===== src/rtl/arp_pkg.sv =====
// -----------------------------------------------------------------------------
// arp_pkg -- shared ARP definitions for the receive parser and the reply
// transmitter.
//
// Contents:
//   - ARP header field constants and payload lengths
//   - arp_tx_state_t : reply serialiser state encoding
//   - arp_req_t      : one captured request (requester and local addresses)
//   - helpers to find the last byte index of each state and to pick bytes
//
// Build option: ARP_PAD_EN adds the PAD state, which zero-fills the reply to
// the 46-byte Ethernet minimum payload.
// -----------------------------------------------------------------------------
package arp_pkg;

  localparam logic [15:0] ARP_HTYPE       = 16'h0001;
  localparam logic [15:0] ARP_PTYPE       = 16'h0800;
  localparam logic [7:0]  ARP_HLEN        = 8'h06;
  localparam logic [7:0]  ARP_PLEN        = 8'h04;
  localparam logic [15:0] ARP_OPER_RQ     = 16'h0001;
  localparam logic [15:0] ARP_OPER_RESP   = 16'h0002;
  localparam int          ARP_PAYLOAD_LEN = 28;
  localparam int          ETH_MIN_PAYLOAD = 46;

  // Fixed 8-byte reply header: HTYPE, PTYPE, HLEN, PLEN, OPER=reply.
  localparam logic [63:0] ARP_FIXED_HDR =
    {ARP_HTYPE, ARP_PTYPE, ARP_HLEN, ARP_PLEN, ARP_OPER_RESP};

  typedef enum logic [2:0] {
    ST_IDLE,
    ST_FIXED,
    ST_SHA,
    ST_SPA,
    ST_THA,
    ST_TPA
`ifdef ARP_PAD_EN
    ,
    ST_PAD
`endif
  } arp_tx_state_t;

  typedef struct packed {
    logic [47:0] req_mac;
    logic [31:0] req_ip;
    logic [47:0] local_mac;
    logic [31:0] local_ip;
  } arp_req_t;

  // Index of the final byte emitted in each state.
  function automatic logic [4:0] last_idx(arp_tx_state_t s);
    case (s)
      ST_FIXED: return 5'd7;
      ST_SHA:   return 5'd5;
      ST_SPA:   return 5'd3;
      ST_THA:   return 5'd5;
      ST_TPA:   return 5'd3;
`ifdef ARP_PAD_EN
      ST_PAD:   return 5'd17;
`endif
      default:  return 5'd0;
    endcase
  endfunction

  // Byte i of a left-aligned 64-bit word, counting from the MSB.
  function automatic logic [7:0] msb_byte(logic [63:0] w, logic [2:0] i);
    case (i)
      3'd0:    return w[63:56];
      3'd1:    return w[55:48];
      3'd2:    return w[47:40];
      3'd3:    return w[39:32];
      3'd4:    return w[31:24];
      3'd5:    return w[23:16];
      3'd6:    return w[15:8];
      default: return w[7:0];
    endcase
  endfunction

endpackage


===== src/rtl/arp_reply_tx.sv =====
// -----------------------------------------------------------------------------
// arp_reply_tx -- serialises an ARP reply payload (OPER=2) as a byte stream.
//
// Ports:
//   aclk, areset           clock, asynchronous active-high reset
//   arp_req_valid          one-cycle trigger from the ARP receive parser
//   req_mac, req_ip        requester addresses (become THA / TPA)
//   local_mac, local_ip    our addresses (become SHA / SPA), sampled on trigger
//   m_tdata/m_tvalid/m_tready/m_tlast  byte stream toward Ethernet TX framing
//   busy                   reply in flight or a request pending
//   req_drop               one-cycle pulse when a trigger is discarded
//
// Parameter PEND_DEPTH_EN: 1 keeps a one-deep pending request slot, 0 drops
// any trigger that arrives while busy.
// Build option: ARP_PAD_EN appends 18 zero bytes (46-byte payload, m_tlast on
// byte 45); without it the frame is 28 bytes and downstream pads.
// -----------------------------------------------------------------------------
module arp_reply_tx
  import arp_pkg::*;
#(
  parameter int PEND_DEPTH_EN = 1
) (
  input  logic        aclk,
  input  logic        areset,
  input  logic        arp_req_valid,
  input  logic [47:0] req_mac,
  input  logic [31:0] req_ip,
  input  logic [47:0] local_mac,
  input  logic [31:0] local_ip,
  output logic [7:0]  m_tdata,
  output logic        m_tvalid,
  input  logic        m_tready,
  output logic        m_tlast,
  output logic        busy,
  output logic        req_drop
);

`ifdef ARP_PAD_EN
  localparam arp_tx_state_t FINAL_ST = ST_PAD;
`else
  localparam arp_tx_state_t FINAL_ST = ST_TPA;
`endif

  arp_tx_state_t state_q, state_d;
  logic [4:0]    cnt_q, cnt_d;
  arp_req_t      act_q, act_d;
  arp_req_t      pend_q, pend_d;
  logic          pend_full_q, pend_full_d;
  logic          drop_q, drop_d;

  arp_req_t      trig;
  logic          idle, hs, last_beat, frame_end, promote;
  logic [63:0]   sel_word;

  assign trig      = '{req_mac: req_mac, req_ip: req_ip,
                       local_mac: local_mac, local_ip: local_ip};
  assign idle      = (state_q == ST_IDLE);
  assign hs        = m_tvalid & m_tready;
  assign last_beat = hs & (cnt_q == last_idx(state_q));
  assign frame_end = last_beat & (state_q == FINAL_ST);
  // The pending request starts as soon as the engine is free: on the edge that
  // completes the current frame, or from IDLE if it was parked there.
  assign promote   = pend_full_q & (idle | frame_end);

  // NOTE: every variable gets a default before any branch, so no path through
  // this block leaves a value unassigned and no latch is inferred.
  always_comb begin
    state_d     = state_q;
    cnt_d       = cnt_q;
    act_d       = act_q;
    pend_d      = pend_q;
    pend_full_d = pend_full_q;
    drop_d      = 1'b0;

    if (last_beat) begin
      cnt_d = '0;
      case (state_q)
        ST_FIXED: state_d = ST_SHA;
        ST_SHA:   state_d = ST_SPA;
        ST_SPA:   state_d = ST_THA;
        ST_THA:   state_d = ST_TPA;
`ifdef ARP_PAD_EN
        ST_TPA:   state_d = ST_PAD;
`endif
        default:  state_d = ST_IDLE;
      endcase
    end else if (hs) begin
      cnt_d = cnt_q + 5'd1;
    end

    if (promote) begin
      act_d       = pend_q;
      state_d     = ST_FIXED;
      cnt_d       = '0;
      pend_full_d = 1'b0;
    end

    if (arp_req_valid) begin
      if (idle && !pend_full_q) begin
        act_d   = trig;
        state_d = ST_FIXED;
        cnt_d   = '0;
      end else if ((PEND_DEPTH_EN != 0) && (!pend_full_q || promote)) begin
        // Slot is free, or is being vacated by a promotion on this same edge.
        pend_d      = trig;
        pend_full_d = 1'b1;
      end else begin
        drop_d = 1'b1;
      end
    end
  end

  // NOTE: sequential state uses non-blocking assignments so every register
  // samples the pre-edge values of the others.
  always_ff @(posedge aclk or posedge areset) begin
    if (areset) begin
      state_q     <= ST_IDLE;
      cnt_q       <= '0;
      pend_full_q <= 1'b0;
      drop_q      <= 1'b0;
    end else begin
      state_q     <= state_d;
      cnt_q       <= cnt_d;
      pend_full_q <= pend_full_d;
      drop_q      <= drop_d;
    end
  end

  // NOTE: the address sets are wide data storage with no reset; they are only
  // observed while state_q or pend_full_q says they hold a valid request.
  always_ff @(posedge aclk) begin
    act_q  <= act_d;
    pend_q <= pend_d;
  end

  // Left-align the field of the current state; PAD and IDLE emit zero.
  always_comb begin
    sel_word = '0;
    case (state_q)
      ST_FIXED: sel_word = ARP_FIXED_HDR;
      ST_SHA:   sel_word = {act_q.local_mac, 16'h0000};
      ST_SPA:   sel_word = {act_q.local_ip, 32'h0000_0000};
      ST_THA:   sel_word = {act_q.req_mac, 16'h0000};
      ST_TPA:   sel_word = {act_q.req_ip, 32'h0000_0000};
      default:  sel_word = '0;
    endcase
  end

  assign m_tdata  = msb_byte(sel_word, cnt_q[2:0]);
  assign m_tvalid = !idle;
  assign m_tlast  = (state_q == FINAL_ST) && (cnt_q == last_idx(FINAL_ST));
  assign busy     = !idle | pend_full_q;
  assign req_drop = drop_q;

endmodule


===== config.mk =====
export PLATFORM = ihp-sg13g2
export DESIGN_NAME = arp_reply_tx
export DESIGN_NICKNAME = d
export VERILOG_FILES = /design/src/rtl/arp_pkg.sv /design/src/rtl/arp_reply_tx.sv
export SDC_FILE = /design/constraint.sdc
export NUM_CORES = 1
export LEC_CHECK = 0
export BUFFER_PORTS_ARGS = -buffer_cell sg13g2_buf_4
export CORE_MARGIN = 24
export CORE_UTILIZATION = 40
export CTS_CLUSTER_SIZE = 4
export DETAILED_ROUTE_END_ITERATION = 8
export PLACE_DENSITY = 0.57
export SYNTH_ARGS = -nofsm -noshare
export SYNTH_HDL_FRONTEND = slang
export SYNTH_SLANG_ARGS = --single-unit

===== constraint.sdc =====
create_clock -name aclk -period 2.2 [get_ports aclk]
set_input_delay 0.55 -clock aclk [delete_from_list [all_inputs] [get_ports aclk]]
set_output_delay 0.55 -clock aclk [all_outputs]
set_load 0.05 [all_outputs]

===== ihp-sg13g2_excerpts/config.mk =====
# From ihp-sg13g2/config.mk (excerpt)
# The design's config.mk overrides what is set with ?=.
export DONT_USE_CELLS += \
sg13g2_lgcp_1 \
sg13g2_sighold \
sg13g2_slgcp_1 \
sg13g2_dfrbp_2
export IO_PLACER_V ?= Metal2
export IO_PLACER_H ?= Metal3
export CORE_MARGIN ?= 17.5
export PLACE_DENSITY ?= 0.65
export MIN_ROUTING_LAYER    ?= Metal2
export MAX_ROUTING_LAYER    ?= Metal5

===== ihp-sg13g2_excerpts/tech.lef =====
# From ihp-sg13g2/lef/sg13g2_tech.lef (excerpt)
LAYER Metal2
  TYPE ROUTING ;
  DIRECTION VERTICAL ;
  PITCH 0.48 ;
  WIDTH 0.20 ;
END Metal2
LAYER Metal3
  TYPE ROUTING ;
  DIRECTION HORIZONTAL ;
  PITCH 0.42 ;
  WIDTH 0.20 ;
END Metal3
LAYER Metal4
  TYPE ROUTING ;
  DIRECTION VERTICAL ;
  PITCH 0.48 ;
  WIDTH 0.20 ;
END Metal4
LAYER Metal5
  TYPE ROUTING ;
  DIRECTION HORIZONTAL ;
  PITCH 0.42 ;
  WIDTH 0.20 ;
END Metal5
# From ihp-sg13g2/lef/sg13g2_stdcell.lef (excerpt)
SITE CoreSite
  CLASS CORE ;
  SIZE 0.48 BY 3.78 ;
END CoreSite

===== ihp-sg13g2_excerpts/setRC.tcl =====
# From ihp-sg13g2/setRC.tcl (excerpt)
# Resistance in kohm and capacitance in pF, per um of wire. Final timing uses extracted values instead.
set_layer_rc -layer Metal2 -resistance 2.53519E-03 -capacitance 1.69121E-04
set_layer_rc -layer Metal3 -resistance 1.54329E-03 -capacitance 1.82832E-04
set_layer_rc -layer Metal4 -resistance 6.31424E-04 -capacitance 1.66454E-04
set_layer_rc -layer Metal5 -resistance 6.84051E-04 -capacitance 8.57431E-05
set_wire_rc -signal -resistance 2.07259E-03 -capacitance 1.73072E-04
set_wire_rc -clock -resistance 2.48603E-03 -capacitance 1.44812E-04

===== ihp-sg13g2_excerpts/cells.lib =====
/* Excerpt of the cell library that the flow read, with its values unchanged. Cells: for some kinds
   of gate, the type with the most total area after synthesis (run 1). Some cells of the worst setup
   path after synthesis (run 1) are included. Some of that path's arcs have their delay table, with
   only the index points near the path's slews and loads. Where several tables fit an arc's edges,
   the slowest sets its delay; tables that set no delay on this path are left out. The other tables
   are samples, cut to their first index points. Everything else is left out. */
/* ihp-sg13g2/lib/sg13g2_stdcell_typ_1p20V_25C.lib */
library (sg13g2_stdcell_typ_1p20V_25C) {
  delay_model : table_lookup;
  capacitive_load_unit (1,pf);
  leakage_power_unit : "1pW";
  time_unit : "1ns";
  voltage_unit : "1V";
  nom_temperature : 25;
  nom_voltage : 1.2;
  operating_conditions (sg13g2_stdcell_typ_1p20V_25C) {
    process : 1;
    temperature : 25;
    voltage : 1.2;
  }
  power_lut_template (POWER_7x7ds1) {
    variable_1 : input_transition_time;
    variable_2 : total_output_net_capacitance;
  }
  lu_table_template (TIMING_DELAY_7x7ds1) {
    variable_1 : input_net_transition;
    variable_2 : total_output_net_capacitance;
  }
  power_lut_template (passive_POWER_7x1ds1) {
    variable_1 : input_transition_time;
  }
  cell (sg13g2_a22oi_1) {
    area : 10.8486;
    cell_leakage_power : 138.865;
    pin (Y) {
      direction : "output";
      function : "!((A1*A2)+(B1*B2))";
      max_capacitance : 0.3;
      timing () {
        related_pin : "A2";
        timing_sense : negative_unate;
        timing_type : combinational;
        when : "(A1 * B1)";
        cell_rise (TIMING_DELAY_7x7ds1) {
          index_1 ("0.0186, 0.0966, 0.174");
          index_2 ("0.001, 0.0234, 0.039");
          values ( \
            "0.0613914, 0.19217, 0.281642", \
            "0.0914372, 0.225951, 0.315976", \
            "0.110246, 0.254308, 0.345001" \
          );
        }
      }
    }
    pin (A1) {
      direction : "input";
      capacitance : 0.00310361;
      rise_capacitance : 0.00308057;
      fall_capacitance : 0.00312665;
    }
    pin (A2) {
      direction : "input";
      capacitance : 0.00309569;
      rise_capacitance : 0.00314706;
      fall_capacitance : 0.00304433;
    }
    pin (B1) {
      direction : "input";
      capacitance : 0.00303787;
      rise_capacitance : 0.00317505;
      fall_capacitance : 0.0029007;
    }
    pin (B2) {
      direction : "input";
      capacitance : 0.00301539;
      rise_capacitance : 0.00307879;
      fall_capacitance : 0.002952;
    }
  }
  cell (sg13g2_buf_1) {
    area : 7.2576;
    pin (X) {
      direction : "output";
      function : "A";
      max_capacitance : 0.3;
      timing () {
        related_pin : "A";
        timing_sense : positive_unate;
        timing_type : combinational;
        cell_fall (TIMING_DELAY_7x7ds1) {
          index_1 ("0.0186, 0.0966");
          index_2 ("0.001, 0.0234");
          values ( \
            "0.0526983, 0.107891", \
            "0.0854813, 0.142136" \
          );
        }
      }
    }
    pin (A) {
      direction : "input";
      capacitance : 0.00226339;
      rise_capacitance : 0.00229273;
      fall_capacitance : 0.00223405;
    }
  }
  cell (sg13g2_dfrbpq_1) {
    area : 48.9888;
    cell_leakage_power : 510.516;
    pin (Q) {
      direction : "output";
      function : "IQ";
      max_capacitance : 0.3;
      timing () {
        related_pin : "CLK";
        timing_sense : non_unate;
        timing_type : rising_edge;
        cell_fall (TIMING_DELAY_7x7ds1) {
          index_1 ("0.0186, 0.0966");
          index_2 ("0.001, 0.0234, 0.039");
          values ( \
            "0.154285, 0.209118, 0.243731", \
            "0.191894, 0.246853, 0.281603" \
          );
        }
      }
    }
    pin (CLK) {
      direction : "input";
      capacitance : 0.00276968;
      rise_capacitance : 0.00296935;
      fall_capacitance : 0.00253673;
      internal_power () {
        rise_power (passive_POWER_7x1ds1) {
          index_1 ("0.0186, 0.0966, 0.174");
          values ( \
            "0.0110468, 0.0106605, 0.0106869" \
          );
        }
      }
    }
    pin (D) {
      direction : "input";
      capacitance : 0.00141962;
      rise_capacitance : 0.00140953;
      fall_capacitance : 0.00142972;
    }
    pin (RESET_B) {
      direction : "input";
      capacitance : 0.00508666;
      rise_capacitance : 0.00509659;
      fall_capacitance : 0.00507838;
    }
    ff (IQ,IQN) {
      clear : "RESET_B'";
      clocked_on : "CLK";
      next_state : "D";
    }
  }
  cell (sg13g2_mux2_1) {
    area : 18.144;
    cell_leakage_power : 246.339;
    pin (X) {
      direction : "output";
      function : "(!S*A0)+(S*A1)";
      max_capacitance : 0.3;
      internal_power () {
        related_pin : "S";
        rise_power (POWER_7x7ds1) {
          index_1 ("0.0186, 0.0966, 0.174");
          index_2 ("0.001, 0.0234");
          values ( \
            "0.00907677, 0.00945737", \
            "0.00898543, 0.00934673", \
            "0.00895423, 0.00924473" \
          );
        }
      }
    }
    pin (A0) {
      direction : "input";
      capacitance : 0.00278055;
      rise_capacitance : 0.00282301;
      fall_capacitance : 0.00273808;
    }
    pin (A1) {
      direction : "input";
      capacitance : 0.00288461;
      rise_capacitance : 0.0029269;
      fall_capacitance : 0.00284232;
    }
    pin (S) {
      direction : "input";
      capacitance : 0.00505031;
      rise_capacitance : 0.00509659;
      fall_capacitance : 0.00500403;
    }
  }
  cell (sg13g2_nand3_1) {
    area : 9.072;
    cell_leakage_power : 87.1848;
    pin (Y) {
      direction : "output";
      function : "!(A*B*C)";
      max_capacitance : 0.3;
    }
    pin (A) {
      direction : "input";
      capacitance : 0.00287977;
      rise_capacitance : 0.00291574;
      fall_capacitance : 0.0028438;
    }
    pin (B) {
      direction : "input";
      capacitance : 0.00300949;
      rise_capacitance : 0.00311491;
      fall_capacitance : 0.00290407;
    }
    pin (C) {
      direction : "input";
      capacitance : 0.00297917;
      rise_capacitance : 0.00310025;
      fall_capacitance : 0.00285809;
    }
  }
  cell (sg13g2_nand4_1) {
    area : 10.8864;
    pin (Y) {
      direction : "output";
      function : "!(A*B*C*D)";
      max_capacitance : 0.3;
      timing () {
        related_pin : "A";
        timing_sense : negative_unate;
        timing_type : combinational;
        cell_fall (TIMING_DELAY_7x7ds1) {
          index_1 ("0.0186, 0.0966");
          index_2 ("0.039, 0.0648, 0.108");
          values ( \
            "0.358715, 0.560983, 0.899797", \
            "0.392465, 0.595222, 0.934148" \
          );
        }
      }
    }
    pin (A) {
      direction : "input";
      capacitance : 0.00287103;
      rise_capacitance : 0.00290247;
      fall_capacitance : 0.00283958;
    }
    pin (B) {
      direction : "input";
      capacitance : 0.00301034;
      rise_capacitance : 0.00310698;
      fall_capacitance : 0.00291369;
    }
    pin (C) {
      direction : "input";
      capacitance : 0.00302907;
      rise_capacitance : 0.00313842;
      fall_capacitance : 0.00291972;
    }
    pin (D) {
      direction : "input";
      capacitance : 0.00299934;
      rise_capacitance : 0.00312127;
      fall_capacitance : 0.00287742;
    }
  }
  cell (sg13g2_nor2b_1) {
    area : 9.072;
    pin (Y) {
      direction : "output";
      function : "!(A+!B_N)";
      max_capacitance : 0.3;
      timing () {
        related_pin : "B_N";
        timing_sense : positive_unate;
        timing_type : combinational;
        cell_fall (TIMING_DELAY_7x7ds1) {
          index_1 ("0.0186, 0.0966, 0.174");
          index_2 ("0.001, 0.0234, 0.039");
          values ( \
            "0.0589287, 0.112919, 0.147915", \
            "0.0923238, 0.147495, 0.182569", \
            "0.113054, 0.169206, 0.204346" \
          );
        }
      }
    }
    pin (A) {
      direction : "input";
      capacitance : 0.00292348;
      rise_capacitance : 0.00299738;
      fall_capacitance : 0.00284958;
    }
    pin (B_N) {
      direction : "input";
      capacitance : 0.00226593;
      rise_capacitance : 0.00229613;
      fall_capacitance : 0.00223574;
    }
  }
}

Cells and area after synthesis (run 1), for the excerpt's cell types
cells by type
  cell                           number  area (um^2)
  dfrbpq_1                       330     16,166.3
  mux2_1                         175     3,175.2
  a22oi_1                        209     2,267.4
  nand3_1                        176     1,596.7
  buf_1                          74      537.1
  nand4_1                        8       87.1
  nor2b_1                        8       72.6
  types not in the excerpt (29)  787     9,128.2
  all cells                      1,767   33,030.5

Worst setup path after synthesis (run 1), arc by arc
Ideal clock, no wire load.

start of the path
  path kind = register -> output
  clock arrival at the launching flip-flop = 0.0000 ns

arc by arc
  cell      timing arc  edge in and out  input slew (ns)  load capacitance (pF)  cell delay (ns)  arrival at the output (ns)
  dfrbpq_1  CLK->Q      rise->fall       0.0000           0.0168                 0.1839           0.1839
  buf_16    A->X        fall->fall       0.0597           0.0294                 0.0877           0.2716
  buf_16    A->X        fall->fall       0.0229           0.0313                 0.0706           0.3422
  nor2b_1   B_N->Y      fall->fall       0.0220           0.0022                 0.0634           0.4055
  buf_1     A->X        fall->fall       0.0216           0.0073                 0.0695           0.4750
  buf_2     A->X        fall->fall       0.0328           0.0279                 0.1039           0.5790
  buf_2     A->X        fall->fall       0.0550           0.0300                 0.1173           0.6962
  a22oi_1   A2->Y       fall->rise       0.0583           0.0031                 0.0891           0.7854
  a21oi_1   A2->Y       rise->fall       0.0769           0.0030                 0.0745           0.8598
  a22oi_1   A2->Y       fall->rise       0.0542           0.0029                 0.0864           0.9462
  nand4_1   A->Y        rise->fall       0.0689           0.0500                 0.4669           1.4130

at the end point
  data arrival time = 1.4130 ns
  data required time = 1.6500 ns
  path slack = 0.2370 ns

==> impl_metrics.yaml, run 1 <==
yosys:
  synth_area_per_cell_sq_um: 18.7
  synth_common_cells: "330 x dfrbpq_1, 209 x a22oi_1, 176 x nand3_1, 176 x o21ai_1, 175 x mux2_1"
  synth.area.mux_share_pct: 9.61
  ys_types: 36
  synth_cells: 1767
  synth_top_area_cell: "dfrbpq_1"
  synthFlopType: "dfrbpq_1"
  ys_seq_area_share_pct: 48.9
  synthXorXnorAreaFrac_pct: 0.264
  syn_area_sq_mm: 0.0330
  yosys-top-cells-area: "dfrbpq_1 49%, mux2_1 9.6%, a22oi_1 6.9%, a21o_1 6.3%, nand3_1 4.8%"
  yosys.area_share.simple_pct: 12.0
  synth_comb_area_leader: "compound AO/OA/AOI/OAI gates"
  ys_seq_elements: 330
  synth_compound_area_share_pct: 20.5
  yosysWarnings: 1
  synth_top_area_share_pct: 48.9
  synth_most_common_cell: "dfrbpq_1"
critical_path:
  critPathKind: "flop to output pin"
  critPathMaxFanout: 5
  cp.required_ps: 1650
  max_stage_delay_ps: 240
  crit_buf_inv: 4
  worstSetupEndpointType: "output pin"
  slowest_stage: "nand3_1"
  worst_ep_arrival_time_ps: 1650
  worstPathCellList: "nor2b_2 -> buf_8 -> buf_16 -> buf_16 -> a221oi_1 -> a21oi_1 -> a22oi_1 -> nand3_1 -> buf_8"
  path_delay_family: "buffers and inverters"
  start_kind: "flop"
  rr_endpoint: "pend_q[94]"
  r2r_cells: 10
  r2r_start: "state_q[2]"
  r2r_setup_slack_ps: 180
worst_hold_path:
  min_path_type: "flop to flop"
  hold_path.startpoint: "pend_q[99]"
  hold_depth: 1
  hold_end: "pend_q[99]"
route:
  dr_wl_metal3_um: 34200
  detail-route-antenna-nets: 0
  wl_per_cell_um: 32.1
  drc: 0
  first_pass_iters: 4
  drt_first_iter_violations: 912
  drt-total-wl_um: 80400
  highest_layer: "Metal5"
  num_vias: 15449
  metal2_length_um: 43600
  via_per_inst: 6.17
  wl_metal4_um: 2470
floorplanning:
  core-area_sq_mm: 0.0814
  die_x_um: 335
  rows: 75
  taps: 0
  die_h_um: 335
  io_pins: 176
  initial_utilization_pct: 40.6
  fp.dieArea_sq_mm: 0.112
timing:
  setup_slack_ps: 2.06
  period_share_pct: 99.9
  rsz0062_at_grt: "yes"
  holdWs_ps: 329
  setup-violations-final: 0
  min_period_ps: 2200
  finalMaxSlewViolations: 0
  timing.slew.headroom_pct: 81.9
  fmax_mhz: 455
  tightestPinTransition_ps: 454
  hold_viol_final: 0
  fin_skew_ps: 10.1
  drv_fanout: 1
placed_design:
  dp_hpwl_um: 63700
  gp_congestion: 0.527
  portBuffers: 175
  dp_slack_ps: 120
  placed_cells: 2376
grt:
  grt_pass1_wl_um: 118000
  first_global_vias: 15840
  grt_overflow: 0
  grt_start_max_net_pins: 17
  track_usage_pct: 9.18
  antenna_found_initial: 0
clocking:
  clk_path_buf_depth: 3
  cts.clk_slew.worst_paths_ps: 20
  cts_inserted_buffers: 100
  cts-root-buf: "buf_16"
  htreeDepth: 4
  insertion_delay_ps: 330
  cts.sinks: 330
  cts_tree: "built"
  hold_buffers: 0
cells_and_area:
  syn_to_final_growth_pct: 32.2
  fill_cells: 4436
  n_antenna_cell: 0
  final_nets: 2655
  drive_above_1_share_pct: 16.9
  finalNonFillerCells: 2503
power_and_ir_drop:
  leakage_nw: 2710
  power_mw: 32.2
  power.density_mw_per_mm2: 737
  ir_worst_vdd_mv: 9.98
run_status:
  status: "complete, but fails checks"
  violations: "max-fanout violations"
run:
  cap_viol_max_count: 0
==> metal layers <==
metal / vias to the layer above / track usage (%)
Metal1: 7945 / -
Metal2: 7126 / 23.3
Metal3: 372 / 14.2
Metal4: 6 / 0.147
Metal5: - / 0
==> metrics by stage <==
step	instance area (sq um)	TNS, ps	util, %
floorplan	35400	0	-
global placement	37900	0	46.6
detailed placement	37900	0	46.6
CTS	43400	-95.3	53.3
global route	43700	-725	53.7
finish	43700	0	53.7
==> sequential cells by signal, indices dropped and copies added (netlist names) <==
name / cells
act_q: 160
cnt_q: 5
req_drop: 1
pend_q: 160
pend_full_q: 1
state_q: 3
==> logic make-up after synthesis <==
logic type             Yosys count
multiplexers                   175
other                            1
flip-flops                     330
AO/OA/AOI/OAI                  619
buffers and inverters          204
AND/OR/NAND/NOR                432
XOR/XNOR                         6
==> final cells by class <==
cell class / count / area [sq um] / share of cell area [%]
clock buffers: 113 / 5130 / 11.7
clock inverters: 1 / 7.26 / 0.0166
inverters: 8 / 50.8 / 0.116
multi-input cells: 1232 / 14000 / 32.1
flip-flops and latches: 330 / 16200 / 37.0
tie cells: 320 / 2320 / 5.32
repair buffers: 499 / 5980 / 13.7
==> cells in the final DEF, fill, tap and decap left out, drive strengths merged <==
master,count
a21o,165
a21oi,37
a221oi,32
a22oi,209
and2,172
and3,2
and4,2
buf,612
dfrbpq,330
inv,9
mux2,175
nand2,17
nand2b,11
nand3,176
nand3b,7
nand4,8
nor2,20
nor2b,8
nor3,3
nor4,1
o21ai,176
or2,2
or3,1
or4,2
tiehi,320
xnor2,3
xor2,3
==> repair_timing <==
item                                    4_1_cts  5_1_grt
endpoints found under the setup margin        9       22
setup buffers                                 9        5
resized for setup                            56       25
cloned                                        0        0
pin swaps                                    18       23
==> worst register-to-register path, stage by stage (launching register included) <==
cell	delay [ps]
dfrbpq_2	200
buf_1	100
buf_1	140
and2_1	150
a221oi_1	210
nand4_1	150
o21ai_1	200
buf_4	230
buf_2	170
buf_2	170
mux2_1	180
==> how the worst max path moves through the flow <==
stage | from | endpoint | cells past startpoint
after global placement | state_q[2] | m_tdata[4] | 8
final | state_q[1] | m_tdata[0] | 9
after floorplan | state_q[2] | m_tdata[1] | 10
after detailed placement | state_q[1] | pend_q[66] | 10
after CTS | state_q[1] | m_tdata[7] | 9
after global routing | state_q[1] | m_tdata[0] | 9
==> power breakdown <==
part           total, mW  switching [mW]  internal (mW)
combinational       8.79            4.37           4.42
clock               10.0            2.62           7.42
sequential          13.3            1.43           11.9
No activity file was read; power rests on OpenSTA's default activity.
==> run 2: changes to the inputs <==
PLACE_DENSITY = 0.6   (was 0.57)
clock period = 1.8 ns   (was 2.2 ns; I/O delays follow)
==> run 2 against run 1 <==
The run ends with max-fanout violations, negative setup slack unresolved. Power grew 25%. Critical endpoint is now m_tdata[1]. Core utilization grew 1.3 points. Combinational power grew 32%. Cell count grew 2.1%. Via count grew 1.1%. Count of clock-buffer cells in the layout grew 4. Highest routed layer is now Metal4. Flip-flop and latch count is the same. Register-to-register slack lost 100 ps. First-iteration DRC count shrank 14%. Largest cell class unchanged.
==> impl_metrics.yaml, run 2 (synthesis results as in run 1) <==
worst_hold_path:
  hold_depth: 2
  min_path_type: "input port to flop"
floorplanning:
  fp.dieArea_sq_mm: 0.112
  die_h_um: 335
  initial_utilization_pct: 40.6
  taps: 0
  core-area_sq_mm: 0.0814
  die_x_um: 335
  io_pins: 176
  rows: 75
timing:
  setup-violations-final: 8
  fmax_mhz: 479
  timing.slew.headroom_pct: 87.6
  drv_fanout: 1
  min_period_ps: 2090
  rsz0062_at_grt: "yes"
  period_share_pct: 116
  hold_viol_final: 0
  finalMaxSlewViolations: 0
  setup_slack_ps: -290
  tightestPinTransition_ps: 312
  fin_skew_ps: 10.4
  holdWs_ps: 320
route:
  wl_per_cell_um: 31.4
  via_per_inst: 6.12
  drt_first_iter_violations: 787
  drt-total-wl_um: 80300
  first_pass_iters: 5
  num_vias: 15625
  drc: 0
  detail-route-antenna-nets: 0
cells_and_area:
  multiInputGateArea_sq_mm: 0.0140
  layout_commonest_cell: "dfrbpq_1"
  drive_above_1_share_pct: 19.7
  seqCellArea_sq_mm: 0.0162
  n_antenna_cell: 0
  fill_cells: 4343
  finalNonFillerCells: 2555
  final_nets: 2703
  syn_to_final_growth_pct: 35.4
  stdcell_area_sq_mm: 0.0447
  largestRegisters: "act_q: 160 flops, pend_q: 160 flops, cnt_q: 5 flops"
  mostFrequentLayoutCells: "326 x dfrbpq_1, 320 x tiehi, 209 x a22oi_1"
clocking:
  htreeDepth: 4
  cts.sinks: 330
  insertion_delay_ps: 330
  cts_tree: "built"
  cts-root-buf: "buf_16"
  clk_path_buf_depth: 3
  cts.clk_slew.worst_paths_ps: 20
  hold_buffers: 0
  cts_inserted_buffers: 100
grt:
  track_usage_pct: 9.19
  antenna_found_initial: 0
  grt_overflow: 0
  grt_start_max_net_pins: 17
  first_global_vias: 16173
  grt_pass1_wl_um: 120000
placed_design:
  dp_slack_ps: -139
  portBuffers: 175
  dp_hpwl_um: 63800
  place_area_sq_mm: 0.0390
  placed_cells: 2421
  gp_congestion: 0.526
critical_path:
  critPathMaxFanout: 5
  worst_ep_arrival_time_ps: 1640
  critPathKind: "flop to output pin"
  worstSetupEndpointType: "output pin"
  start_kind: "flop"
  r2r_cells: 13
  cp.required_ps: 1350
power_and_ir_drop:
  power_mw: 40.2
  clkPwrFrac_pct: 30.6
  power.share.sequential_pct: 40.5
  swShare_pct: 25.9
  power.density_mw_per_mm2: 898
  leakage_nw: 2670
  ir_worst_vdd_mv: 14.8
  p_int_mw: 29.8
  power_switching_mw: 10.4
  p_comb_share_pct: 28.9
run:
  cap_viol_max_count: 0
run_status:
  status: "complete, but fails checks"
  violations: "max-fanout violations, negative setup slack"
-- run 2: changes by cell type in the layout (fill, tap and decap cells not counted) --
cell     before  now
and3_2        0    1
buf_8        42   81
buf_4       184  192
and2_1      172  170
buf_16      119  117
a21oi_2       4    5
buf_1       209  184
and3_1        2    1
and2_2        0    2
buf_2        58   90
a21oi_1      33   32
-- run 2: timing repair --
action | 4_1_cts | 5_1_grt
pin swaps | 31 | 31
setup buffers | 9 | 7
gates resized for setup | 62 | 25
setup endpoints to repair | 54 | 77
-- run 2: metal layers --
layer	up-vias	wire [um]	track usage, %	share of wire (%)
Metal4	0	3050	0.287	3.8
Metal1	8045	-	-	-
Metal3	407	33900	14.0	42
Metal5	-	0	0	0
Metal2	7173	43400	23.5	54
-- run 2: cell type report --
cell class,count,area share [%]
tie cells,320,5.19
flip-flops and latches,330,36.1
inverters,8,0.114
clock buffers,117,11.5
repair buffers,547,15.6
clock inverters,1,0.0162
multi-input cells,1232,31.4
-- run 2: critical path: stages (launching register included) --
cell      delay (ps)
dfrbpq_2         190
nor2b_2          110
buf_8             90
buf_8             70
a221oi_1         180
a21oi_1           70
a22oi_1           90
nand4_1          270
buf_1            140
buf_8             90
-- run 2: metrics by stage --
step | setup TNS, ps | util [%]
after detailed placement | -2380 | 47.9
after global placement | -43.7 | 47.8
final | -2020 | 55.0
after CTS | -2260 | 54.7
after global routing | -3170 | 55.0
after floorplan | 0 | -
-- run 2: worst paths after layout --
kind / start / end / slack [ps]
min: local_ip[27] / pend_q[27] / 320
max in group asynchronous: areset / cnt_q[2] / 1070
min in group asynchronous: areset / req_drop / 390
max: state_q[1] / m_tdata[1] / -290
min reg2reg: pend_q[38] / pend_q[38] / 330
max reg2reg: state_q[0] / act_q[61] / 80
-- run 2: power groups by stage --
| stage | registers, mW | logic [mW] | clock network [mW] |
|---|---|---|---|
| global route | 16.6 | 12.6 | 12.7 |
| floorplan | 15.5 | 7.86 | 0 |
| finish | 16.3 | 11.6 | 12.3 |
| global placement | 16.3 | 10.5 | 0 |
| detailed placement | 16.3 | 10.7 | 0 |
| CTS | 16.3 | 11.3 | 12.3 |
==> run 3: changes to the inputs <==
clock period = 1.75 ns   (was 1.8 ns; I/O delays follow)
==> run 3 against run 2 <==
The flow still finishes with violations (max-fanout violations, negative setup slack). Die area is the same. Sequential share of layout area down 0.11 points. Worst setup slack worse by 30 ps. Largest power group unchanged. Sequential power up 2%. Clock skew is 4.3 ps lower. Power rose by 3.1%. Highest routed layer is now Metal5.
==> impl_metrics.yaml, run 3 (synthesis results as in run 1) <==
grt:
  antenna_found_initial: 0
  grt_overflow: 0
  grt_start_max_net_pins: 17
  first_global_vias: 16347
  track_usage_pct: 9.23
  grt_pass1_wl_um: 120000
placed_design:
  dp_hpwl_um: 63900
  gp_congestion: 0.535
  portBuffers: 175
  placed_cells: 2418
cells_and_area:
  fill_cells: 4358
  layout_commonest_cell: "dfrbpq_1"
  multiInputGateArea_sq_mm: 0.0140
  finalNonFillerCells: 2554
  syn_to_final_growth_pct: 35.8
  largestRegisters: "act_q: 160 flops, pend_q: 160 flops, cnt_q: 5 flops"
  drive_above_1_share_pct: 20.2
  seqCellArea_sq_mm: 0.0162
  utilization_pct: 55.1
  n_antenna_cell: 0
  mostFrequentLayoutCells: "326 x dfrbpq_1, 320 x tiehi, 222 x buf_4"
  final_nets: 2702
power_and_ir_drop:
  ir_worst_vdd_mv: 22.1
  leakage_nw: 2670
  power.density_mw_per_mm2: 924
  power_mw: 41.5
critical_path:
  critPathMaxFanout: 7
  cp.required_ps: 1310
  crit_buf_inv: 4
  worstPathCellList: "nor2b_2 -> buf_8 -> buf_1 -> a22oi_1 -> a21oi_1 -> a22oi_1 -> nand3_1 -> buf_4 -> buf_16"
  max_stage_delay_ps: 210
  worstSetupEndpointType: "output pin"
  start_kind: "flop"
  slowest_stage: "nand3_1"
  critPathKind: "flop to output pin"
  path_delay_family: "buffers and inverters"
  crit_top_cell: "a22oi_1"
  worst_ep_arrival_time_ps: 1630
worst_hold_path:
  min_path_type: "input port to flop"
floorplanning:
  io_pins: 176
  core-area_sq_mm: 0.0814
  die_h_um: 335
  rows: 75
  die_x_um: 335
  fp.dieArea_sq_mm: 0.112
  initial_utilization_pct: 40.6
  taps: 0
route:
  first_pass_iters: 5
  wl_metal4_um: 3220
  drt_first_iter_violations: 984
  drc: 0
  metal2_length_um: 42200
  wl_per_cell_um: 31.6
  drt-total-wl_um: 80600
  detail-route-antenna-nets: 0
  dr_wl_metal3_um: 35100
  via_per_inst: 6.23
  highest_layer: "Metal5"
  num_vias: 15905
clocking:
  htreeDepth: 4
  insertion_delay_ps: 320
  cts.sinks: 330
  cts.clk_slew.worst_paths_ps: 20
  cts_inserted_buffers: 100
  cts_tree: "built"
  clk_path_buf_depth: 3
  cts-root-buf: "buf_16"
timing:
  setup_slack_ps: -319
  rsz0062_at_grt: "yes"
  period_share_pct: 118
  fin_skew_ps: 6.11
  hold_viol_final: 0
  drv_fanout: 1
  finalMaxSlewViolations: 0
  setup-violations-final: 8
  min_period_ps: 2070
  fmax_mhz: 483
  timing.slew.headroom_pct: 80.9
  tightestPinTransition_ps: 478
run_status:
  violations: "max-fanout violations, negative setup slack"
  status: "complete, but fails checks"
run:
  cap_viol_max_count: 0
## run 3: changes by cell type in the layout (fill, tap and decap cells not counted), sizes merged
cell  before  now
buf      664  663
## run 3: final timing paths
path | to | start | cells past startpoint | slack, ps
worst max-delay path | m_tdata[2] | state_q[2] | 9 | -320
worst min-delay path | req_drop | arp_req_valid | 3 | 290
worst max register to register | act_q[136] | state_q[2] | 11 | 90
worst min register to register | pend_q[117] | pend_q[117] | 1 | 330
max in group asynchronous | state_q[0] | areset | 3 | 1000
min in group asynchronous | pend_full_q | areset | 2 | 490
## run 3: metrics by stage
step                      setup slack (ps)  hold slack, ps  cell area, sq um  TNS [ps]
after floorplan                      -23.4             310             35400     -43.1
after global placement                -124             320             38900      -519
after detailed placement              -118             321             38900      -632
after CTS                             -323             237             44500     -2130
after global routing                  -418             243             44900     -2990
final                                 -319             289             44900     -2050
## run 3: worst register-to-register path, stage by stage (launching register included)
cell and delay (ps):
dfrbpq_2 200, buf_8 90, buf_8 80, nor2b_1 50, nor4_2 160, buf_4 180, buf_8 110, buf_4 120
buf_2 130, nand3_1 120, o21ai_1 200, a21o_1 120
## run 3: repair_timing
item	in CTS	in global routing
endpoints found under the setup margin	29	84
hold buffers	0	0
resized for setup	62	43
endpoints found under the hold margin	0	0
pin swaps	31	37
setup buffers	7	13
## run 3: area by class of cell
class | instances | share of cell area (%)
clock buffers | 117 | 11.5
clock inverters | 1 | 0.0162
inverters | 8 | 0.117
multi-input cells | 1232 | 31.3
flip-flops and latches | 330 | 36.0
tie cells | 320 | 5.18
repair buffers | 546 | 15.9
## run 3: power breakdown
part	internal (mW)	switching, mW
Clock	9.35	3.29
Combinational	6.37	5.71
Sequential	15.0	1.75
Total	30.7	10.7
## run 3: per-layer routing
| layer | vias up | track usage (%) |
|---|---|---|
| Metal1 | 8035 | - |
| Metal2 | 7384 | 22.8 |
| Metal3 | 473 | 14.5 |
| Metal4 | 13 | 0.405 |
| Metal5 | - | 0.0335 |
